This design was run with modified .lib files in place of the original ASAP7 PDK's. Gate delays, capacitances and power were changed (see the excerpt below), so these are not the results of the original ASAP7. The PDK's .lef, .gds and wire RC files are unchanged.

--- src/rtl/load_scheduler_pkg.sv ---
// Shared definitions for the load scheduler: channel indices, per-channel FSM
// encodings and counter sizing helpers.
package load_scheduler_pkg;

  localparam int N_CH     = 5;
  localparam int CH_HEAT  = 0;
  localparam int CH_COOL  = 1;
  localparam int CH_PUMP  = 2;
  localparam int CH_SPRNK = 3;
  localparam int CH_EXT   = 4;

  typedef enum logic [1:0] {
    ST_OFF    = 2'b00,
    ST_ON_MIN = 2'b01,
    ST_ON     = 2'b10,
    ST_COOL   = 2'b11
  } chan_state_e;

  function automatic int clog2(input int v);
    int r;
    r = 0;
    while ((1 << r) < v) r++;
    return r;
  endfunction

  // Counter holds values up to max(a,b)-1; never narrower than one bit.
  function automatic int cnt_width(input int a, input int b);
    int m;
    m = (a > b) ? a : b;
    return (clog2(m) < 1) ? 1 : clog2(m);
  endfunction

endpackage

--- src/rtl/load_scheduler_if.sv ---
// Request/grant bundle between the utility controllers and the load scheduler.
interface load_scheduler_if
  import load_scheduler_pkg::*;
#(
  parameter int N_REQ = N_CH
);
  logic [N_REQ-1:0] req;
  logic [N_REQ-1:0] prio;
  logic             fire;
  logic [N_REQ-1:0] grant;
  logic [2:0]       n_on;
  logic [N_REQ-1:0] denied;
  logic             shed;

  modport master (output req, prio, fire, input grant, n_on, denied, shed);
  modport slave  (input req, prio, fire, output grant, n_on, denied, shed);
endinterface

--- src/rtl/load_scheduler_lsch_channel.sv ---
// One load channel: OFF -> ON_MIN -> ON -> COOL -> OFF with a shared down-counter
// for minimum on-time and restart cooldown.
module lsch_channel
  import load_scheduler_pkg::*;
#(
  parameter int MIN_ON   = 8,
  parameter int COOLDOWN = 4
) (
  input  logic clk,
  input  logic reset,
  input  logic pick_i,
  input  logic fire_i,
  input  logic req_i,
  output logic grant_o,
  output logic eligible_o
);
  localparam int            CW        = cnt_width(MIN_ON, COOLDOWN);
  localparam logic [CW-1:0] MIN_LOAD  = CW'(MIN_ON - 1);
  localparam logic [CW-1:0] COOL_LOAD = CW'(COOLDOWN - 1);

  chan_state_e   state_q, state_d;
  logic [CW-1:0] cnt_q, cnt_d;
  logic          grant_q, grant_d;

  // NOTE: state registers use non-blocking assignments so every flop samples
  // the pre-edge values, independent of process ordering.
  always_ff @(posedge clk or posedge reset) begin
    if (reset) begin
      state_q <= ST_OFF;
      cnt_q   <= '0;
      grant_q <= 1'b0;
    end else begin
      state_q <= state_d;
      cnt_q   <= cnt_d;
      grant_q <= grant_d;
    end
  end

  // NOTE: every output of this block gets a default first, so no path can
  // leave a value unassigned and infer a latch.
  always_comb begin
    state_d = state_q;
    cnt_d   = cnt_q;
    unique case (state_q)
      ST_OFF: begin
        if (pick_i) begin
          state_d = ST_ON_MIN;
          cnt_d   = MIN_LOAD;
        end
      end
      ST_ON_MIN: begin
        // Last min-on cycle releases directly if the request is gone,
        // so a dropped request holds the grant exactly MIN_ON cycles.
        if (fire_i || (cnt_q == '0 && !req_i)) begin
          state_d = ST_COOL;
          cnt_d   = COOL_LOAD;
        end else if (cnt_q == '0) begin
          state_d = ST_ON;
        end else begin
          cnt_d = cnt_q - 1'b1;
        end
      end
      ST_ON: begin
        if (fire_i || !req_i) begin
          state_d = ST_COOL;
          cnt_d   = COOL_LOAD;
        end
      end
      ST_COOL: begin
        // Cooldown restarts while the alarm is active, so it runs after fire clears.
        if (fire_i) begin
          cnt_d = COOL_LOAD;
        end else if (cnt_q == '0) begin
          state_d = ST_OFF;
        end else begin
          cnt_d = cnt_q - 1'b1;
        end
      end
    endcase
    grant_d = (state_d == ST_ON_MIN) || (state_d == ST_ON);
  end

  assign grant_o    = grant_q;
  assign eligible_o = (state_q == ST_OFF) && req_i && !fire_i;

endmodule

--- src/rtl/load_scheduler.sv ---
// Load scheduler top: exclusion mask, priority/round-robin picker with a
// concurrent-load budget, fire shedding and one-cycle denied/shed pulses.
module load_scheduler
  import load_scheduler_pkg::*;
#(
  parameter int N_REQ    = N_CH,
  parameter int MAX_ON   = 2,
  parameter int MIN_ON   = 8,
  parameter int COOLDOWN = 4,
  parameter int EXCL_A   = CH_HEAT,
  parameter int EXCL_B   = CH_COOL
) (
  input logic             clk,
  input logic             reset,
  load_scheduler_if.slave bus
);
  localparam int RW = (clog2(N_REQ) < 1) ? 1 : clog2(N_REQ);

  logic [N_REQ-1:0] chan_elig, chan_grant, excl_mask, cand, hi_cand, pool, pick;
  logic [N_REQ-1:0] denied_q, denied_d;
  logic [RW-1:0]    rr_q, rr_d;
  logic             shed_q, shed_d;
  logic [2:0]       n_on;

  for (genvar g = 0; g < N_REQ; g++) begin : g_ch
    lsch_channel #(
      .MIN_ON  (MIN_ON),
      .COOLDOWN(COOLDOWN)
    ) u_ch (
      .clk       (clk),
      .reset     (reset),
      .pick_i    (pick[g]),
      .fire_i    (bus.fire),
      .req_i     (bus.req[g]),
      .grant_o   (chan_grant[g]),
      .eligible_o(chan_elig[g])
    );
  end

  always_comb begin
    n_on = '0;
    for (int i = 0; i < N_REQ; i++) n_on = n_on + 3'(chan_grant[i]);
  end

  always_comb begin
    excl_mask         = '0;
    excl_mask[EXCL_A] = chan_grant[EXCL_B];
    excl_mask[EXCL_B] = chan_grant[EXCL_A];
  end

  // High-priority candidates form their own class; round-robin within the class.
  always_comb begin : p_pick
    int   idx;
    logic found;
    cand    = chan_elig & ~excl_mask;
    hi_cand = cand & bus.prio;
    pool    = (|hi_cand) ? hi_cand : cand;
    pick    = '0;
    rr_d    = rr_q;
    found   = 1'b0;
    idx     = 0;
    if (n_on < 3'(MAX_ON)) begin
      for (int k = 0; k < N_REQ; k++) begin
        idx = int'(rr_q) + k;
        if (idx >= N_REQ) idx = idx - N_REQ;
        if (!found && pool[idx]) begin
          found     = 1'b1;
          pick[idx] = 1'b1;
          rr_d      = (idx == N_REQ - 1) ? '0 : RW'(idx + 1);
        end
      end
    end
  end

  // Exclusion-blocked requesters count as losers too.
  assign denied_d = chan_elig & ~pick;
  assign shed_d   = bus.fire && (|chan_grant);

  always_ff @(posedge clk or posedge reset) begin
    if (reset) begin
      rr_q     <= '0;
      denied_q <= '0;
      shed_q   <= 1'b0;
    end else begin
      rr_q     <= rr_d;
      denied_q <= denied_d;
      shed_q   <= shed_d;
    end
  end

  assign bus.grant  = chan_grant;
  assign bus.n_on   = n_on;
  assign bus.denied = denied_q;
  assign bus.shed   = shed_q;

endmodule

--- src/flat_wrapper.sv ---
// flat-port wrapper written by rule: the top's interface ports become plain ports
module load_scheduler_flat import load_scheduler_pkg::*;
#(
  parameter int N_REQ    = N_CH,
  parameter int MAX_ON   = 2,
  parameter int MIN_ON   = 8,
  parameter int COOLDOWN = 4,
  parameter int EXCL_A   = CH_HEAT,
  parameter int EXCL_B   = CH_COOL
)
  (clk, reset, bus_req, bus_prio, bus_fire, bus_grant, bus_n_on, bus_denied, bus_shed);
  load_scheduler_if #(.N_REQ(N_REQ)) bus_i ();
  input logic clk;
  input logic reset;
  input wire logic [$bits(bus_i.req)-1:0] bus_req;
  input wire logic [$bits(bus_i.prio)-1:0] bus_prio;
  input wire logic [$bits(bus_i.fire)-1:0] bus_fire;
  output wire logic [$bits(bus_i.grant)-1:0] bus_grant;
  output wire logic [$bits(bus_i.n_on)-1:0] bus_n_on;
  output wire logic [$bits(bus_i.denied)-1:0] bus_denied;
  output wire logic [$bits(bus_i.shed)-1:0] bus_shed;
  assign bus_i.req = bus_req;
  assign bus_i.prio = bus_prio;
  assign bus_i.fire = bus_fire;
  assign bus_grant = bus_i.grant;
  assign bus_n_on = bus_i.n_on;
  assign bus_denied = bus_i.denied;
  assign bus_shed = bus_i.shed;
  load_scheduler #(.N_REQ(N_REQ), .MAX_ON(MAX_ON), .MIN_ON(MIN_ON), .COOLDOWN(COOLDOWN), .EXCL_A(EXCL_A), .EXCL_B(EXCL_B)) u_core (.clk(clk), .reset(reset), .bus(bus_i));
endmodule
--- config.mk ---
export PLATFORM = asap7
export DESIGN_NAME = load_scheduler_flat
export DESIGN_NICKNAME = d
export VERILOG_FILES = /design/src/rtl/load_scheduler_pkg.sv /design/src/rtl/load_scheduler_if.sv /design/src/rtl/load_scheduler_lsch_channel.sv /design/src/rtl/load_scheduler.sv /design/src/flat_wrapper.sv
export SDC_FILE = /design/constraint.sdc
export NUM_CORES = 1
export LEC_CHECK = 0
export BC_NLDM_LIB_FILES = /design/modified/asap7sc7p5t_AO_RVT_FF_nldm_211120.lib /design/modified/asap7sc7p5t_INVBUF_RVT_FF_nldm_220122.lib /design/modified/asap7sc7p5t_OA_RVT_FF_nldm_211120.lib /design/modified/asap7sc7p5t_SIMPLE_RVT_FF_nldm_211120.lib /design/modified/asap7sc7p5t_SEQ_RVT_FF_nldm_220123.lib
export BUFFER_PORTS_ARGS = -buffer_cell BUFx2_ASAP7_75t_R
export CORE_ASPECT_RATIO = 2
export CORE_MARGIN = 1.5
export CORE_UTILIZATION = 59
export CORNER = BC
export DETAILED_ROUTE_END_ITERATION = 10
export GPL_ROUTABILITY_DRIVEN = 1
export HOLD_SLACK_MARGIN = 10.0
export PLACE_DENSITY = 0.83
export SETUP_SLACK_MARGIN = 10.0
export SLEW_MARGIN = 20
export SYNTH_ARGS = -nofsm -noshare
export SYNTH_HDL_FRONTEND = slang
export SYNTH_HIERARCHICAL = 1
export SYNTH_MINIMUM_KEEP_SIZE = 0
export SYNTH_SLANG_ARGS = --single-unit
--- constraint.sdc ---
# times in ps, capacitances in fF
create_clock -name clk -period 445 [get_ports clk]
set_input_delay 66.75 -clock clk [delete_from_list [all_inputs] [get_ports clk]]
set_output_delay 66.75 -clock clk [all_outputs]
set_load 5 [all_outputs]
--- asap7_excerpts/config.mk ---
# Some lines of asap7/config.mk
# A value set with ?= is a default, which the design's own settings replace.
export DONT_USE_CELLS          = *x1p*_ASAP7* *xp*_ASAP7*
export DONT_USE_CELLS          += SDF* ICG*
export IO_PLACER_H             ?= M4
export IO_PLACER_V             ?= M5
export PLACE_DENSITY ?= 0.60
export MIN_ROUTING_LAYER       ?= M2
export MIN_CLK_ROUTING_LAYER   ?= M4
export MAX_ROUTING_LAYER       ?= M7
--- asap7_excerpts/tech.lef ---
# Some lines of asap7/lef/asap7_tech_1x_201209.lef
LAYER M2
  TYPE ROUTING ;
  DIRECTION HORIZONTAL ;
  WIDTH 0.018 ;
  PITCH 0.045 0.036 ;
END M2
LAYER M3
  TYPE ROUTING ;
  DIRECTION VERTICAL ;
  PITCH 0.036 ;
  WIDTH 0.018 ;
END M3
LAYER M4
  TYPE ROUTING ;
  DIRECTION HORIZONTAL ;
  PITCH 0.048 ;
  WIDTH 0.024 ;
END M4
LAYER M5
  TYPE ROUTING ;
  DIRECTION VERTICAL ;
  PITCH 0.048 ;
  WIDTH 0.024 ;
END M5
LAYER M6
  TYPE ROUTING ;
  DIRECTION HORIZONTAL ;
  PITCH 0.064 ;
  WIDTH 0.032 ;
END M6
LAYER M7
  TYPE ROUTING ;
  DIRECTION VERTICAL ;
  PITCH 0.064 ;
  WIDTH 0.032 ;
  TYPE ROUTING ;
  DIRECTION VERTICAL ;
END M7
# Some lines of asap7/lef/asap7sc7p5t_28_R_1x_220121a.lef
SITE asap7sc7p5t
  CLASS CORE ;
  SIZE 0.054 BY 0.270 ;
END asap7sc7p5t
--- asap7_excerpts/setRC.tcl ---
# Some lines of asap7/setRC.tcl
# kohm/um and fF/um, for estimates until the routed wires are extracted.
set_layer_rc -layer M2 -resistance 4.62311E-02 -capacitance 1.84542E-01
set_layer_rc -layer M3 -resistance 3.63251E-02 -capacitance 1.53955E-01
set_layer_rc -layer M4 -resistance 2.03083E-02 -capacitance 1.89434E-01
set_layer_rc -layer M5 -resistance 1.93005E-02 -capacitance 1.71593E-01
set_layer_rc -layer M6 -resistance 1.18619E-02 -capacitance 1.76146E-01
set_layer_rc -layer M7 -resistance 1.25311E-02 -capacitance 1.47030E-01
set_wire_rc -signal -resistance 3.23151E-02 -capacitance 1.73323E-01
set_wire_rc -clock -resistance 5.13971E-02 -capacitance 1.44549E-01
--- asap7_excerpts/modified/cells.lib ---
/* modified .lib (not the original values) */
/* Excerpt of the modified library that the flow read. It holds, for a selection of cell families,
   the type with the most total area after synthesis of the first run. Some cells of the worst setup
   path after synthesis of the first run are included. Some of that path's arcs have their delay
   table, with only the index points near the path's slews and loads. Of an arc's conditions, only
   those that set its delay on the path are kept. Further tables are examples, with their first few
   index points only. Units and nominal conditions, the same in each file, are given once.
   Everything else is left out. */
/* /design/modified/asap7sc7p5t_AO_RVT_FF_nldm_211120.lib (modified) */
library (asap7sc7p5t_AO_RVT_FF_nldm_211120) {
  delay_model : table_lookup;
  capacitive_load_unit (1,ff);
  leakage_power_unit : "1pW";
  time_unit : "1ps";
  voltage_unit : "1V";
  nom_voltage : 0.77;
  lu_table_template (delay_template_7x7_x1) {
    variable_1 : input_net_transition;
    variable_2 : total_output_net_capacitance;
  }
  power_lut_template (power_template_7x7_x1) {
    variable_1 : input_transition_time;
    variable_2 : total_output_net_capacitance;
  }
  cell (AO21x1_ASAP7_75t_R) {
    area : 0.08748;
    leakage_power () {
      value : 136.965;
    }
    pin (Y) {
      direction : output;
      function : "(A1 * A2) + (B)";
      internal_power () {
        related_pin : "B";
        when : "(!A1 * !A2)";
        rise_power (power_template_7x7_x1) {
          index_1 ("5, 10");
          index_2 ("0.72, 1.44, 2.88");
          values ( \
            "0.0784747, 0.0821665, 0.0853681", \
            "0.0747067, 0.0777445, 0.0810583" \
          );
        }
      }
    }
    pin (A1) {
      direction : input;
      capacitance : 0.558007;
      rise_capacitance : 0.558007;
      fall_capacitance : 0.550437;
    }
    pin (A2) {
      direction : input;
      capacitance : 0.570756;
      rise_capacitance : 0.570756;
      fall_capacitance : 0.570601;
    }
    pin (B) {
      direction : input;
      capacitance : 0.571017;
      rise_capacitance : 0.564136;
      fall_capacitance : 0.571017;
    }
  }
  cell (AO31x2_ASAP7_75t_R) {
    area : 0.23328;
    pin (Y) {
      direction : output;
      function : "(A1 * A2 * A3) + (B)";
      timing () {
        related_pin : "A3";
        timing_sense : positive_unate;
        timing_type : combinational;
        cell_fall (delay_template_7x7_x1) {
          index_1 ("10, 20");
          index_2 ("1.44, 2.88, 5.76");
          values ( \
            "18.7607, 21.3484, 25.7813", \
            "21.3171, 23.9168, 28.3513" \
          );
        }
      }
    }
    pin (A1) {
      direction : input;
      capacitance : 1.11295;
      rise_capacitance : 1.09822;
      fall_capacitance : 1.11295;
    }
    pin (A2) {
      direction : input;
      capacitance : 1.0419;
      rise_capacitance : 1.0419;
      fall_capacitance : 1.04043;
    }
    pin (A3) {
      direction : input;
      capacitance : 1.03284;
      rise_capacitance : 1.03284;
      fall_capacitance : 1.03143;
    }
    pin (B) {
      direction : input;
      capacitance : 0.896374;
      rise_capacitance : 0.896374;
      fall_capacitance : 0.895761;
    }
  }
  cell (AO32x1_ASAP7_75t_R) {
    area : 0.11664;
    pin (Y) {
      direction : output;
      function : "(A1 * A2 * A3) + (B1 * B2)";
      timing () {
        related_pin : "B1";
        timing_sense : positive_unate;
        timing_type : combinational;
        when : "(A1 * A2 * !A3 * B2)";
        cell_fall (delay_template_7x7_x1) {
          index_1 ("5, 10");
          index_2 ("0.72, 1.44");
          values ( \
            "23.7001, 26.526", \
            "25.2135, 28.0698" \
          );
        }
      }
    }
    pin (A1) {
      direction : input;
      capacitance : 0.50034;
      rise_capacitance : 0.49593;
      fall_capacitance : 0.50034;
    }
    pin (A2) {
      direction : input;
      capacitance : 0.422763;
      rise_capacitance : 0.422763;
      fall_capacitance : 0.419749;
    }
    pin (A3) {
      direction : input;
      capacitance : 0.465703;
      rise_capacitance : 0.465703;
      fall_capacitance : 0.462449;
    }
    pin (B1) {
      direction : input;
      capacitance : 0.437318;
      rise_capacitance : 0.436643;
      fall_capacitance : 0.437318;
    }
    pin (B2) {
      direction : input;
      capacitance : 0.39878;
      rise_capacitance : 0.39878;
      fall_capacitance : 0.394159;
    }
  }
}
/* /design/modified/asap7sc7p5t_INVBUF_RVT_FF_nldm_220122.lib (modified) */
library (asap7sc7p5t_INVBUF_RVT_FF_nldm_211120) {
  lu_table_template (delay_template_7x7_x1) {
    variable_1 : input_net_transition;
    variable_2 : total_output_net_capacitance;
  }
  power_lut_template (power_template_7x7_x1) {
    variable_1 : input_transition_time;
    variable_2 : total_output_net_capacitance;
  }
  cell (BUFx6f_ASAP7_75t_R) {
    area : 0.1458;
    leakage_power () {
      value : 571.437;
    }
    pin (Y) {
      direction : output;
      function : "A";
      timing () {
        related_pin : "A";
        timing_sense : positive_unate;
        timing_type : combinational;
        cell_rise (delay_template_7x7_x1) {
          index_1 ("10, 20");
          index_2 ("5.76, 11.52");
          values ( \
            "14.0119, 16.8366", \
            "16.4901, 19.327" \
          );
        }
      }
    }
    pin (A) {
      direction : input;
      capacitance : 1.15985;
      rise_capacitance : 1.15985;
      fall_capacitance : 1.15677;
    }
  }
  cell (INVx1_ASAP7_75t_R) {
    area : 0.04374;
    leakage_power () {
      value : 50.5551;
    }
    pin (Y) {
      direction : output;
      function : "!A";
      timing () {
        related_pin : "A";
        timing_sense : negative_unate;
        timing_type : combinational;
        cell_rise (delay_template_7x7_x1) {
          index_1 ("5, 10, 20");
          index_2 ("0.72, 1.44, 2.88");
          values ( \
            "3.80956, 5.2581, 8.09456", \
            "4.89367, 6.49158, 9.31527", \
            "6.42789, 8.5504, 11.895" \
          );
        }
      }
      internal_power () {
        related_pin : "A";
        rise_power (power_template_7x7_x1) {
          index_1 ("5, 10, 20");
          index_2 ("0.72, 1.44, 2.88");
          values ( \
            "0.152992, 0.157567, 0.161322", \
            "0.147305, 0.150059, 0.152846", \
            "0.149291, 0.150367, 0.151265" \
          );
        }
      }
    }
    pin (A) {
      direction : input;
      capacitance : 0.574321;
      rise_capacitance : 0.57429;
      fall_capacitance : 0.574321;
    }
  }
}
/* /design/modified/asap7sc7p5t_OA_RVT_FF_nldm_211120.lib (modified) */
library (asap7sc7p5t_OA_RVT_FF_nldm_211120) {
  lu_table_template (delay_template_7x7_x1) {
    variable_1 : input_net_transition;
    variable_2 : total_output_net_capacitance;
  }
  cell (OA21x2_ASAP7_75t_R) {
    area : 0.10206;
    leakage_power () {
      value : 179.957;
    }
    pin (Y) {
      direction : output;
      function : "(A1 * B) + (A2 * B)";
      timing () {
        related_pin : "A1";
        timing_sense : positive_unate;
        timing_type : combinational;
        cell_rise (delay_template_7x7_x1) {
          index_1 ("5, 10, 20");
          index_2 ("1.44, 2.88, 5.76");
          values ( \
            "10.7305, 12.4666, 15.4406", \
            "11.7331, 13.4697, 16.4413", \
            "13.6555, 15.3742, 18.3397" \
          );
        }
      }
    }
    pin (A1) {
      direction : input;
      capacitance : 0.494686;
      rise_capacitance : 0.488096;
      fall_capacitance : 0.494686;
    }
    pin (A2) {
      direction : input;
      capacitance : 0.518792;
      rise_capacitance : 0.518792;
      fall_capacitance : 0.518737;
    }
    pin (B) {
      direction : input;
      capacitance : 0.509057;
      rise_capacitance : 0.509057;
      fall_capacitance : 0.503402;
    }
  }
}
/* /design/modified/asap7sc7p5t_SIMPLE_RVT_FF_nldm_211120.lib (modified) */
library (asap7sc7p5t_SIMPLE_RVT_FF_nldm_250407) {
  lu_table_template (delay_template_7x7) {
    variable_1 : input_net_transition;
    variable_2 : total_output_net_capacitance;
  }
  cell (AND2x2_ASAP7_75t_R) {
    area : 0.08748;
    cell_leakage_power : 219.335;
    leakage_power () {
      value : 219.335;
    }
    pin (Y) {
      direction : output;
      function : "(A * B)";
    }
    pin (A) {
      direction : input;
      capacitance : 0.650356;
      rise_capacitance : 0.650356;
      fall_capacitance : 0.637371;
    }
    pin (B) {
      direction : input;
      capacitance : 0.663563;
      rise_capacitance : 0.66256;
      fall_capacitance : 0.663563;
    }
  }
  cell (AND3x1_ASAP7_75t_R) {
    area : 0.08748;
    pin (Y) {
      direction : output;
      function : "(A * B * C)";
      timing () {
        related_pin : "B";
        timing_sense : positive_unate;
        timing_type : combinational;
        cell_rise (delay_template_7x7) {
          index_1 ("5, 10");
          index_2 ("0.72, 1.44, 2.88");
          values ( \
            "13.418, 15.5016, 19.0607", \
            "14.1749, 16.2525, 19.8151" \
          );
        }
      }
    }
    pin (A) {
      direction : input;
      capacitance : 0.75132;
      rise_capacitance : 0.750285;
      fall_capacitance : 0.75132;
    }
    pin (B) {
      direction : input;
      capacitance : 0.704314;
      rise_capacitance : 0.704314;
      fall_capacitance : 0.691467;
    }
    pin (C) {
      direction : input;
      capacitance : 0.74223;
      rise_capacitance : 0.74223;
      fall_capacitance : 0.7285;
    }
  }
  cell (FAx1_ASAP7_75t_R) {
    area : 0.20412;
    cell_leakage_power : 165.79;
    leakage_power () {
      value : 165.79;
    }
    pin (CON) {
      direction : output;
      function : "(!A * !B) + (!A * !CI) + (!B * !CI)";
      timing () {
        related_pin : "A";
        timing_sense : negative_unate;
        timing_type : combinational;
        cell_rise (delay_template_7x7) {
          index_1 ("5, 10");
          index_2 ("0.72, 1.44, 2.88");
          values ( \
            "14.1866, 18.0043, 25.5557", \
            "15.5544, 19.3849, 26.9588" \
          );
        }
      }
    }
    pin (SN) {
      direction : output;
      function : "(A * B * !CI) + (A * !B * CI) + (!A * B * CI) + (!A * !B * !CI)";
    }
    pin (A) {
      direction : input;
      capacitance : 1.63462;
      rise_capacitance : 1.63462;
      fall_capacitance : 1.63312;
    }
    pin (B) {
      direction : input;
      capacitance : 1.79358;
      rise_capacitance : 1.79097;
      fall_capacitance : 1.79358;
    }
    pin (CI) {
      direction : input;
      capacitance : 1.32103;
      rise_capacitance : 1.31923;
      fall_capacitance : 1.32103;
    }
  }
  cell (NAND2x1_ASAP7_75t_R) {
    area : 0.08748;
    cell_leakage_power : 127.06;
    leakage_power () {
      value : 127.06;
    }
    pin (Y) {
      direction : output;
      function : "(!A) + (!B)";
      timing () {
        related_pin : "A";
        timing_sense : negative_unate;
        timing_type : combinational;
        cell_rise (delay_template_7x7) {
          index_1 ("5, 10");
          index_2 ("0.72, 1.44");
          values ( \
            "6.66925, 8.39119", \
            "8.07882, 9.81105" \
          );
        }
      }
    }
    pin (A) {
      direction : input;
      capacitance : 0.938713;
      rise_capacitance : 0.938713;
      fall_capacitance : 0.90942;
    }
    pin (B) {
      direction : input;
      capacitance : 0.940078;
      rise_capacitance : 0.938678;
      fall_capacitance : 0.940078;
    }
  }
  cell (NOR2x1_ASAP7_75t_R) {
    area : 0.08748;
    cell_leakage_power : 111.012;
    leakage_power () {
      value : 111.012;
    }
    pin (Y) {
      direction : output;
      function : "(!A * !B)";
      timing () {
        related_pin : "A";
        timing_sense : negative_unate;
        timing_type : combinational;
        cell_rise (delay_template_7x7) {
          index_1 ("5, 10");
          index_2 ("0.72, 1.44, 2.88");
          values ( \
            "6.24663, 7.9858, 11.3874", \
            "7.36866, 9.16334, 12.5819" \
          );
        }
      }
    }
    pin (A) {
      direction : input;
      capacitance : 0.936918;
      rise_capacitance : 0.905365;
      fall_capacitance : 0.936918;
    }
    pin (B) {
      direction : input;
      capacitance : 0.949603;
      rise_capacitance : 0.949603;
      fall_capacitance : 0.947918;
    }
  }
  cell (OR3x1_ASAP7_75t_R) {
    area : 0.08748;
    cell_leakage_power : 125.956;
    leakage_power () {
      value : 125.956;
    }
    pin (Y) {
      direction : output;
      function : "(A) + (B) + (C)";
      timing () {
        related_pin : "B";
        timing_sense : positive_unate;
        timing_type : combinational;
        cell_rise (delay_template_7x7) {
          index_1 ("10, 20");
          index_2 ("0.72, 1.44, 2.88");
          values ( \
            "9.19026, 10.7941, 13.8067", \
            "10.8468, 12.4809, 15.5208" \
          );
        }
      }
    }
    pin (A) {
      direction : input;
      capacitance : 0.712528;
      rise_capacitance : 0.712528;
      fall_capacitance : 0.711189;
    }
    pin (B) {
      direction : input;
      capacitance : 0.668374;
      rise_capacitance : 0.655591;
      fall_capacitance : 0.668374;
    }
    pin (C) {
      direction : input;
      capacitance : 0.704432;
      rise_capacitance : 0.690148;
      fall_capacitance : 0.704432;
    }
  }
  cell (TIEHIx1_ASAP7_75t_R) {
    area : 0.04374;
    cell_leakage_power : 1.73834;
    leakage_power () {
      value : 1.73834;
    }
    pin (H) {
      direction : output;
      function : "1";
    }
  }
  cell (XNOR2x2_ASAP7_75t_R) {
    area : 0.16038;
    cell_leakage_power : 293.293;
    leakage_power () {
      value : 293.293;
    }
    pin (Y) {
      direction : output;
      function : "(A * B) + (!A * !B)";
      timing () {
        related_pin : "A";
        timing_sense : non_unate;
        timing_type : combinational;
        cell_rise (delay_template_7x7) {
          index_1 ("5, 10");
          index_2 ("1.44, 2.88, 5.76");
          values ( \
            "18.8691, 20.9325, 24.6369", \
            "19.9205, 21.9888, 25.6895" \
          );
        }
      }
    }
    pin (A) {
      direction : input;
      capacitance : 0.974016;
      rise_capacitance : 0.968247;
      fall_capacitance : 0.974016;
    }
    pin (B) {
      direction : input;
      capacitance : 0.912906;
      rise_capacitance : 0.912906;
      fall_capacitance : 0.826395;
    }
  }
}
/* /design/modified/asap7sc7p5t_SEQ_RVT_FF_nldm_220123.lib (modified) */
library (asap7sc7p5t_SEQ_RVT_FF_nldm_220123) {
  lu_table_template (delay_template_7x7) {
    variable_1 : input_net_transition;
    variable_2 : total_output_net_capacitance;
  }
  power_lut_template (passive_power_template_7x1) {
    variable_1 : input_transition_time;
  }
  cell (DFFASRHQNx1_ASAP7_75t_R) {
    area : 0.37908;
    leakage_power () {
      value : 449.984;
    }
    pin (QN) {
      direction : output;
      function : "IQN";
      timing () {
        related_pin : "CLK";
        timing_sense : non_unate;
        timing_type : rising_edge;
        cell_rise (delay_template_7x7) {
          index_1 ("5, 10");
          index_2 ("0.72, 1.44");
          values ( \
            "46.5493, 50.9995", \
            "48.4583, 52.9213" \
          );
        }
      }
    }
    pin (CLK) {
      direction : input;
      capacitance : 0.472963;
      rise_capacitance : 0.472963;
      fall_capacitance : 0.472781;
      internal_power () {
        when : "(!D * !RESETN * !SETN * !QN)";
        rise_power (passive_power_template_7x1) {
          index_1 ("5, 10");
          values ( \
            "0.21408, 0.210982" \
          );
        }
      }
    }
    pin (D) {
      direction : input;
      capacitance : 0.586023;
      rise_capacitance : 0.586023;
      fall_capacitance : 0.58328;
    }
    pin (RESETN) {
      direction : input;
      capacitance : 0.754734;
      rise_capacitance : 0.754734;
      fall_capacitance : 0.752285;
    }
    pin (SETN) {
      direction : input;
      capacitance : 1.09459;
      rise_capacitance : 1.09238;
      fall_capacitance : 1.09459;
    }
    ff (IQN,IQNN) {
      clear : "!SETN";
      clocked_on : "CLK";
      next_state : "!D";
      preset : "!RESETN";
    }
  }
}
(results with the modified .lib)
# The excerpt's cells in the synthesized netlist of the first run
# cell_type n total_area_um2
set synth_cell_usage {}
lappend synth_cell_usage {DFFASRHQNx1 39 14.784}
lappend synth_cell_usage {INVx1 69 3.018}
lappend synth_cell_usage {AO21x1 33 2.887}
lappend synth_cell_usage {OA21x2 27 2.756}
lappend synth_cell_usage {AND2x2 27 2.362}
lappend synth_cell_usage {NOR2x1 23 2.012}
lappend synth_cell_usage {AND3x1 20 1.750}
lappend synth_cell_usage {BUFx6f 12 1.750}
lappend synth_cell_usage {NAND2x1 19 1.662}
lappend synth_cell_usage {OR3x1 15 1.312}
lappend synth_cell_usage {AO32x1 8 0.933}
lappend synth_cell_usage {AO31x2 2 0.467}
lappend synth_cell_usage {FAx1 2 0.408}
lappend synth_cell_usage {XNOR2x2 2 0.321}
lappend synth_cell_usage {TIEHIx1 6 0.262}
lappend synth_cell_usage {{other types (38)} 133 17.423}
lappend synth_cell_usage {total 437 54.106}

# Worst setup path after synthesis of the first run, arc by arc
# No wires, ideal clock.
dict set report synth_path_start {
  path_kind {in2reg}
  port_arrival_ps 66.8
}
# cell_type pins edge_in_out input_slew_ps output_load_fF arc_delay_ps t_out_ps
set synth_path_arcs {}
lappend synth_path_arcs {INVx1 {A -> Y} {fall -> rise} 0.0 2.16 5.5 72.2}
lappend synth_path_arcs {AND4x1 {B -> Y} {rise -> rise} 10.2 1.16 18.4 90.6}
lappend synth_path_arcs {BUFx6f {A -> Y} {rise -> rise} 10.4 6.39 14.4 105.1}
lappend synth_path_arcs {AO22x2 {B1 -> Y} {rise -> rise} 9.5 2.24 21.0 126.1}
lappend synth_path_arcs {AOI21x1 {B -> Y} {rise -> fall} 13.2 3.03 13.9 140.0}
lappend synth_path_arcs {AO21x2 {A1 -> Y} {fall -> fall} 21.0 2.68 28.3 168.3}
lappend synth_path_arcs {AO22x1 {B2 -> Y} {fall -> fall} 13.1 1.69 26.1 194.4}
lappend synth_path_arcs {AO31x2 {A3 -> Y} {fall -> fall} 14.9 0.48 18.3 212.7}
lappend synth_path_arcs {AO221x1 {C -> Y} {fall -> fall} 5.4 3.19 33.3 246.0}
lappend synth_path_arcs {AND2x4 {B -> Y} {fall -> fall} 23.9 1.99 14.7 260.7}
lappend synth_path_arcs {AO32x1 {B1 -> Y} {fall -> fall} 5.1 0.57 23.2 283.8}
lappend synth_path_arcs {AO21x2 {B -> Y} {fall -> fall} 9.4 2.49 24.3 308.2}
lappend synth_path_arcs {INVx1 {A -> Y} {fall -> rise} 12.5 0.70 5.2 313.4}
lappend synth_path_arcs {AND3x1 {B -> Y} {rise -> rise} 6.0 2.30 17.8 331.2}
lappend synth_path_arcs {OR3x1 {B -> Y} {rise -> rise} 14.9 0.44 9.4 340.5}
lappend synth_path_arcs {AO32x1 {B1 -> Y} {rise -> rise} 4.2 0.59 18.6 359.2}
dict set report synth_capture {
  arrival_ps 359.2
  t_required_ps 426.1
  path_slack_ps 66.9
}

(results with the modified .lib)
==> results of run 1 <==
synthesized netlist by cell type (6+ instances only):
| master | number | area share, % |
|---|---|---|
| INVx1 | 69 | 5.6 |
| DFFASRHQNx1 | 39 | 27 |
| AO21x1 | 33 | 5.3 |
| AND2x2 | 27 | 4.4 |
| OA21x2 | 27 | 5.1 |
| NOR2x1 | 23 | 3.7 |
| AND3x1 | 20 | 3.2 |
| NAND2x1 | 19 | 3.1 |
| OR3x1 | 15 | 2.4 |
| BUFx6f | 12 | 3.2 |
| OA211x2 | 10 | 2.2 |
| AO32x1 | 8 | 1.7 |
| AOI21x1 | 8 | 1.7 |
| NAND3x1 | 8 | 2.4 |
| AND4x1 | 7 | 1.3 |
| AND4x2 | 7 | 1.5 |
| AO221x1 | 7 | 1.9 |
| NOR2x2 | 6 | 1.6 |
| OR2x4 | 6 | 1.3 |
| TIEHIx1 | 6 | 0.49 |
through the flow:
stage	total power [uW]	std cells	hold slack, ps	instance area, sq um
6_report	690	594	25.3	59.8
3_3_place_gp	570	586	51.7	58.7
2_1_floorplan	539	470	58.0	55.5
3_5_place_dp	577	586	52.2	58.7
5_1_grt	711	594	25.9	59.8
4_1_cts	684	594	24.8	59.8
registers in the layout (all words and copies together), names as in the netlist:
| signal | cells |
|---|---|
| u_core/g_ch.u_ch/cnt_q | 15 |
| u_core/g_ch.u_ch/state_q | 10 |
| u_core/bus.shed | 1 |
| u_core/rr_q | 3 |
| u_core/bus.denied | 5 |
| u_core/g_ch.u_ch/grant_o | 5 |
power breakdown:
part           internal [uW]  total, uW  switching [uW]
clock network           65.0        109            44.1
registers               80.8        105            23.7
logic                    199        476             278
worst paths after layout:
kind,from,end,slack [ps],depth (start not counted)
max in group asynchronous,reset,u_core/bus.denied[4],399,2
min reg2reg,u_core/g_ch[0].u_ch/grant_o,u_core/bus.shed,52,2
max,u_core/g_ch[2].u_ch/state_q[1],u_core/g_ch[3].u_ch/cnt_q[2],50,14
max reg2reg,u_core/g_ch[2].u_ch/state_q[1],u_core/g_ch[3].u_ch/cnt_q[2],50,14
min,reset,u_core/g_ch[2].u_ch/cnt_q[2],25,2
min in group clk,u_core/g_ch[0].u_ch/grant_o,u_core/bus.shed,52,2
area by class of cell:
cell class | instances | area [sq um] | area share [%]
Clock buffer | 7 | 1.02 | 1.71
Clock inverter | 1 | 0.0729 | 0.122
Inverter | 74 | 3.31 | 5.53
Multi-Input combinational cell | 297 | 33.1 | 55.2
Sequential cell | 39 | 14.8 | 24.7
Tap cell | 98 | 2.86 | 4.78
Tie cell | 39 | 1.71 | 2.85
Timing Repair Buffer | 39 | 3.03 | 5.07
cell usage in the layout, fill, tap and decap left out, types with 6 or more instances in the layout:
master | netlist | layout
INVx1 | 69 | 69
DFFASRHQNx1 | 39 | 39
TIEHIx1 | 6 | 39
AO21x1 | 33 | 33
BUFx2 | 3 | 27
AND2x2 | 27 | 27
OA21x2 | 27 | 27
NOR2x1 | 23 | 23
AND3x1 | 20 | 20
NAND2x1 | 19 | 19
OR3x1 | 15 | 15
BUFx3 | 3 | 13
OA211x2 | 10 | 10
AOI21x1 | 8 | 8
NAND3x1 | 8 | 8
AO32x1 | 8 | 8
AND4x2 | 7 | 7
AND4x1 | 7 | 7
AO221x1 | 7 | 7
NOR2x2 | 6 | 6
OR2x4 | 6 | 6
cell families after synthesis:
family                     count (synthesis)  share of synthesized area, %
AOI/OAI and AO/OA                        131                          28.8
xor gates and xnor gates                   3                         0.889
adders and majority gates                  4                          1.24
buffers and inverters                     95                          11.1
DFF                                       39                          27.3
other                                      6                         0.485
and+or+nand+nor                          159                          30.2
worst max-delay path: stages (launching register included):
cell	delay, ps
DFFASRHQNx1	72
AND4x2	25
AO222x2	38
AO31x2	23
AOI21x1	14
AO32x1	23
AOI221x1	30
OR4x2	33
OR2x2	14
AO221x1	23
AO221x2	36
INVx2	7
NOR2x1	10
OR3x1	16
AO32x1	24
routing by layer:
metal / up-vias / wire length [um] / track usage (%)
M1: 1589 / - / -
M2: 2242 / 338 / 15.1
M3: 245 / 703 / 22.1
M4: 37 / 74 / 1.43
M5: 0 / 40 / 2.78
M6: 0 / 0 / 0
M7: - / 0 / 0
==> qor.txt, run 1 <==
DRT iter0 DRCs: 89
Initial Util: 60.6%
n_diodes: 0
Global Route Usage Sum: 8.74%
via/cell ratio: 6.92
Synth Instances: 437
CP Launch Type: flop
final setup vio count: 0
Die ar.: 162 sq um
RSZ-0062 raised after global routing: no
fraction of layout cells with a size suffix above 1: 35.9%
dpl ws: 27.7 ps
P&R area growth vs syn: 10.6%
clk sinks: 39
CTS Buf Count: 5
GR Overflow Total: 0
CP Capture Type: flop
Arr. time, crit path: 432 ps
Achievable Freq: 2530 MHz
Vias: 4113
dominant synthesized flop cell: DFFASRHQNx1
Post-CTS Setup Inserts: 0
Hold-fix buffers, CTS: 0
worst min path class: primary input to async pin
maximum VDD drop: 3.17 mV
RePlAce Congestion: 0.570
Fin Setup TNS: 0 ps
Fillers: 497
Detail Route Antenna Nets: 0
Setup CP Type: flop to flop
Worst Skew: 2.68 ps
Slew headroom: 73.2%
Final Cycle Share: 88.7%
row cnt: 49
status: complete, no violations
first-pass GRT wire length: 1860 um
drt first pass iters: 4
YS warnings: 38
Root Buffer: BUFx4
register area share after synthesis: 27.3%
Slew Limit Fails: 0
cells resized by post-CTS repair: 0
Synth Area per Inst: 0.124 sq um
post-synth cell types: 53
I/O Buffers: 26
Avg WL per Cell: 1.95 um
pin count of the biggest net entering global routing: 15
number of global-route vias before repair: 3913
Lkg Pwr: 0.0697 uW
CP Max Fanout: 7
MaxCap Viol Count: 0
core area: 89.3 sq um
total wire length: 1160 um
clock slew at reported path FFs: 17 ps
maximum buffer depth of the clock tree: 2
Post-synth ARST share: 100%
later-pin clock latency in the skew report: 41 ps
Critical Path RT: 482 ps
min cycle time layout: 395 ps
final net count: 510
final design utilization: 67.0%
Post-DP HPWL: 977 um
DRC viols: 0
Power Density: 11500 nW/um^2
Synth Register Bits: 39
final hold violations: 0
Die Wd: 9.77 um
io pins: 27
CTS HTree Levels: 2
Worst Setup Slack, final: 50.1 ps
Slew @ Worst Pin: 85.6 ps
CTS tree: done
Die Y: 16.5 um
synthesized area: 54.1 sq um
No activity file was read; power rests on OpenSTA's default activity.
==> run 2: changes to the inputs <==
--- a/config.mk
+++ b/config.mk
@@ -9,12 +9,12 @@
 export BUFFER_PORTS_ARGS = -buffer_cell BUFx2_ASAP7_75t_R
 export CORE_ASPECT_RATIO = 2
 export CORE_MARGIN = 1.5
-export CORE_UTILIZATION = 59
+export CORE_UTILIZATION = 40
 export CORNER = BC
 export DETAILED_ROUTE_END_ITERATION = 10
 export GPL_ROUTABILITY_DRIVEN = 1
 export HOLD_SLACK_MARGIN = 10.0
-export PLACE_DENSITY = 0.83
+export PLACE_DENSITY = 0.62
 export SETUP_SLACK_MARGIN = 10.0
 export SLEW_MARGIN = 20
 export SYNTH_ARGS = -nofsm -noshare
(results with the modified .lib)
==> run 2 against run 1 <==
  * Register-to-register slack about the same
  * Via count shrank 1.8%
  * Non-clock buffer count is the same
  * Routed wire length up 4.3%
  * Critical path depth unchanged
  * Largest cell class unchanged
  * Critical path type unchanged
  * Clock power decreased by 21%
  * Sequential power is essentially flat
  * Cell count rose by 3.7%
==> qor.txt, run 2 (synthesis results as in run 1) <==
status: complete, no violations
pin count of the biggest net entering global routing: 19
RSZ-0062 raised after global routing: no
clock slew at reported path FFs: 18 ps
Critical Path RT: 471 ps
Arr. time, crit path: 422 ps
CP Max Fanout: 7
Initial Util: 40.7%
Fillers: 747
final setup vio count: 0
Post-DP HPWL: 1020 um
Achievable Freq: 2530 MHz
CTS Buf Count: 5
worst min path class: primary input to async pin
Avg WL per Cell: 1.96 um
max reg flops: 15
Die Wd: 11.2 um
MaxCap Viol Count: 0
final design utilization: 45.3%
Non-Filler Instances: 616
Slew headroom: 74.7%
Reg2Reg Setup Slack: 49 ps
Die Y: 19.4 um
CP Launch Type: flop
Post-CTS Setup Inserts: 0
most frequent cells in the layout: 69 x INVx1, 39 x DFFASRHQNx1, 39 x TIEHIx1, 33 x AO21x1
Final Cycle Share: 88.9%
maximum VDD drop: 3.21 mV
io pins: 27
dpl cells: 608
via/cell ratio: 6.56
Slew @ Worst Pin: 81.0 ps
first-pass GRT wire length: 1890 um
Lkg Pwr: 0.0690 uW
Largest regs: u_core/g_ch.u_ch/cnt_q (15), u_core/g_ch.u_ch/state_q (10)
CP Capture Type: flop
reg2reg end: u_core/g_ch[2].u_ch/cnt_q[2]
maximum buffer depth of the clock tree: 2
GR Overflow Total: 0
n_diodes: 0
Power Total: 672 uW
fraction of layout cells with a size suffix above 1: 35.9%
later-pin clock latency in the skew report: 41 ps
CTS tree: done
Global Route Usage Sum: 6.74%
Fin Setup TNS: 0 ps
final hold violations: 0
I/O Buffers: 26
clk sinks: 39
P&R area growth vs syn: 11.3%
Root Buffer: BUFx4
Setup CP Type: flop to flop
Detail Route Antenna Nets: 0
CTS HTree Levels: 2
Slew Limit Fails: 0
Top reg by flops: u_core/g_ch.u_ch/cnt_q
final net count: 510
total wire length: 1210 um
DRC viols: 0
DRT iter0 DRCs: 105
Power Density: 11200 nW/um^2
Die ar.: 218 sq um
Fin Hold WS: 26.1 ps
number of global-route vias before repair: 3833
row cnt: 60
Worst Skew: 3.20 ps
RePlAce Congestion: 0.553
cells resized by post-CTS repair: 0
core area: 133 sq um
Vias: 4041
reg2reg start: u_core/g_ch[2].u_ch/state_q[1]
drt first pass iters: 2
most common cell after layout, fill and taps aside: INVx1
min cycle time layout: 396 ps
Hold-fix buffers, CTS: 0
worst r2r path cells: 14
-- run 2: changes by cell type in the layout (fill, tap and decap cells not counted), sizes merged --
| cell | delta |
|---|---|
| BUF | +1 |
| INV | -1 |
-- run 2: power by group --
part | switching [uW] | internal [uW]
registers | 22.0 | 80.9
clock network | 42.9 | 43.5
logic | 285 | 198
total | 349 | 323
-- run 2: worst max path at each step --
stage	start	endpoint	slack, ps	cells after the start
after global placement	bus_fire	u_core/g_ch[3].u_ch/cnt_q[2]	23	17
final	u_core/g_ch[2].u_ch/state_q[1]	u_core/g_ch[2].u_ch/cnt_q[2]	49	14
after detailed placement	bus_fire	u_core/g_ch[3].u_ch/cnt_q[2]	19	17
after floorplan	bus_fire	u_core/g_ch[2].u_ch/cnt_q[2]	67	16
after CTS	u_core/g_ch[2].u_ch/state_q[1]	u_core/g_ch[2].u_ch/cnt_q[1]	55	14
after global routing	u_core/g_ch[2].u_ch/state_q[1]	u_core/g_ch[3].u_ch/cnt_q[2]	43	14
-- run 2: per-layer routing --
layer | GRT usage, % | routed length (um) | up-vias
M4 | 0.988 | 51 | 21
M3 | 16.7 | 723 | 162
M2 | 11.6 | 385 | 2269
M1 | - | - | 1589
M6 | 0 | 0 | 0
M5 | 2.69 | 47 | 0
M7 | 0 | 0 | -
-- run 2: layout make-up --
| type | instances | area [sq um] | area share, % |
|---|---|---|---|
| Tap cell | 120 | 3.50 | 5.81 |
| Multi-Input combinational cell | 297 | 33.1 | 54.9 |
| Sequential cell | 39 | 14.8 | 24.6 |
| Inverter | 74 | 3.31 | 5.50 |
| Timing Repair Buffer | 39 | 3.03 | 5.04 |
| Tie cell | 39 | 1.71 | 2.83 |
| Clock buffer | 8 | 0.816 | 1.36 |
-- run 2: critical path: stages (launching register included) --
cell and delay [ps]:
DFFASRHQNx1 73, AND4x2 21, AO222x2 37, AO31x2 24
AOI21x1 13, AO32x1 23, AOI221x1 33, AND5x1 32
AND2x4 15, AO32x1 24, AO21x2 26, INVx1 6
AND3x1 18, OR3x1 10, AO32x1 20
-- run 2: metrics by stage --
stage,area [sq um],setup WS [ps]
6_report,60.2,49.2
5_1_grt,60.2,43.5
4_1_cts,60.2,54.5
3_5_place_dp,59.4,18.6
3_3_place_gp,59.4,22.5
2_1_floorplan,55.5,66.9
==> run 3: changes to the inputs <==
--- a/config.mk
+++ b/config.mk
@@ -9,13 +9,13 @@
 export BUFFER_PORTS_ARGS = -buffer_cell BUFx2_ASAP7_75t_R
 export CORE_ASPECT_RATIO = 2
 export CORE_MARGIN = 1.5
-export CORE_UTILIZATION = 40
+export CORE_UTILIZATION = 62
 export CORNER = BC
 export DETAILED_ROUTE_END_ITERATION = 10
 export GPL_ROUTABILITY_DRIVEN = 1
-export HOLD_SLACK_MARGIN = 10.0
-export PLACE_DENSITY = 0.62
+export PLACE_DENSITY = 0.86
 export SETUP_SLACK_MARGIN = 10.0
+export SKIP_LAST_GASP = 1
 export SLEW_MARGIN = 20
 export SYNTH_ARGS = -nofsm -noshare
 export SYNTH_HDL_FRONTEND = slang
(results with the modified .lib)
==> run 3 against run 2 <==
  * Cell count fell by 3.9%
  * Worst setup slack got worse by 1.2 ps
  * Routed wire length fell by 6.6%
==> qor.txt, run 3 (synthesis results as in run 1) <==
Post-CTS Setup Inserts: 0
Top reg by flops: u_core/g_ch.u_ch/cnt_q
Reg2Reg Setup Slack: 48 ps
Worst Skew: 3.00 ps
status: complete, no violations
n_diodes: 0
final hold violations: 0
MaxCap Viol Count: 0
Die Wd: 9.61 um
row cnt: 48
maximum buffer depth of the clock tree: 2
CP Max Fanout: 7
cells resized by post-CTS repair: 0
maximum VDD drop: 3.06 mV
later-pin clock latency in the skew report: 41 ps
RePlAce Congestion: 0.580
Routed M4 length: 89 um
Power Density: 11600 nW/um^2
Lkg Pwr: 0.0697 uW
clk sinks: 39
drt first pass iters: 4
Fin Hold WS: 25.1 ps
min cycle time layout: 397 ps
Post-DP HPWL: 941 um
Power Total: 692 uW
final design utilization: 70.0%
io pins: 27
Detail Route Antenna Nets: 0
Arr. time, crit path: 435 ps
reg2reg start: u_core/g_ch[2].u_ch/state_q[1]
CTS HTree Levels: 2
core area: 85.4 sq um
via/cell ratio: 6.98
GR Overflow Total: 0
DRC viols: 0
Setup CP Type: flop to flop
Slew headroom: 80.8%
Slew Limit Fails: 0
I/O Buffers: 26
clock slew at reported path FFs: 18 ps
Root Buffer: BUFx4
most common cell after layout, fill and taps aside: INVx1
Final Cycle Share: 89.2%
worst r2r path cells: 14
final net count: 510
Initial Util: 63.4%
CP Launch Type: flop
Vias: 4135
wl on M2: 316 um
Hold-fix buffers, CTS: 0
max reg flops: 15
RSZ-0062 raised after global routing: no
CTS tree: done
final setup vio count: 0
fraction of layout cells with a size suffix above 1: 35.9%
Slew @ Worst Pin: 61.4 ps
Die ar.: 156 sq um
reg2reg end: u_core/g_ch[3].u_ch/cnt_q[2]
pin count of the biggest net entering global routing: 16
most frequent cells in the layout: 69 x INVx1, 39 x DFFASRHQNx1, 39 x TIEHIx1, 33 x AO21x1
Critical Path RT: 483 ps
Detail Route M3 WL: 682 um
Global Route Usage Sum: 9.13%
number of global-route vias before repair: 4037
Fin Setup TNS: 0 ps
CTS Buf Count: 5
Achievable Freq: 2520 MHz
total wire length: 1130 um
P&R area growth vs syn: 10.5%
first-pass GRT wire length: 1840 um
Avg WL per Cell: 1.90 um
DRT iter0 DRCs: 104
CP Capture Type: flop
Fillers: 483
worst min path class: primary input to async pin
Die Y: 16.2 um
Largest regs: u_core/g_ch.u_ch/cnt_q (15), u_core/g_ch.u_ch/state_q (10)
-- run 3: worst max-delay path, stage by stage (launching register included) --
cell and delay, ps:
DFFASRHQNx1 74, AND4x2 24, AO222x2 38, AO31x2 23, AOI21x1 13, AO32x1 23, AOI221x1 29, OR4x2 33
OR2x2 14, AO221x1 25, AO221x2 37, INVx2 7, NOR2x1 10, OR3x1 15, AO32x1 24
-- run 3: final cells by class --
type                            count  area, sq um  share of cell area, %
Clock buffer                        7         1.02                   1.71
Clock inverter                      1       0.0729                  0.122
Inverter                           74         3.31                   5.54
Multi-Input combinational cell    297         33.1                   55.3
Sequential cell                    39         14.8                   24.7
Tap cell                           96         2.80                   4.68
Tie cell                           39         1.71                   2.85
Timing Repair Buffer               39         3.03                   5.07
-- run 3: layer usage --
layer  vias to the layer above  track usage (%)  share of wire (%)
M1                        1589                -                  -
M2                        2258             16.1                 28
M3                         258             22.8                 61
M4                          30             1.66                7.9
M5                           0             2.73                3.4
M6                           0                0                  0
M7                           -                0                  0
-- run 3: how the worst max path moves through the flow --
| stage | startpoint | end | slack, ps | cells past startpoint |
|---|---|---|---|---|
| 4_1_cts | u_core/g_ch[2].u_ch/state_q[1] | u_core/g_ch[3].u_ch/cnt_q[2] | 50 | 14 |
| 6_report | u_core/g_ch[2].u_ch/state_q[1] | u_core/g_ch[3].u_ch/cnt_q[2] | 48 | 14 |
| 3_3_place_gp | bus_fire | u_core/g_ch[3].u_ch/cnt_q[2] | 24 | 15 |
| 3_5_place_dp | bus_fire | u_core/g_ch[3].u_ch/cnt_q[2] | 19 | 16 |
| 5_1_grt | u_core/g_ch[2].u_ch/state_q[1] | u_core/g_ch[3].u_ch/cnt_q[2] | 39 | 14 |
| 2_1_floorplan | bus_fire | u_core/g_ch[2].u_ch/cnt_q[2] | 67 | 16 |
-- run 3: per-stage QoR --
step | setup slack [ps] | instances | instance area (sq um)
floorplan | 66.9 | 470 | 55.5
global placement | 23.9 | 584 | 58.7
detailed placement | 19.1 | 584 | 58.7
CTS | 50.2 | 592 | 59.8
global route | 38.9 | 592 | 59.8
finish | 48.0 | 592 | 59.8
-- run 3: where the power goes --
part | internal [uW] | switching [uW]
logic | 198 | 289
clock network | 65.0 | 44.1
registers | 80.8 | 14.9
total | 344 | 348
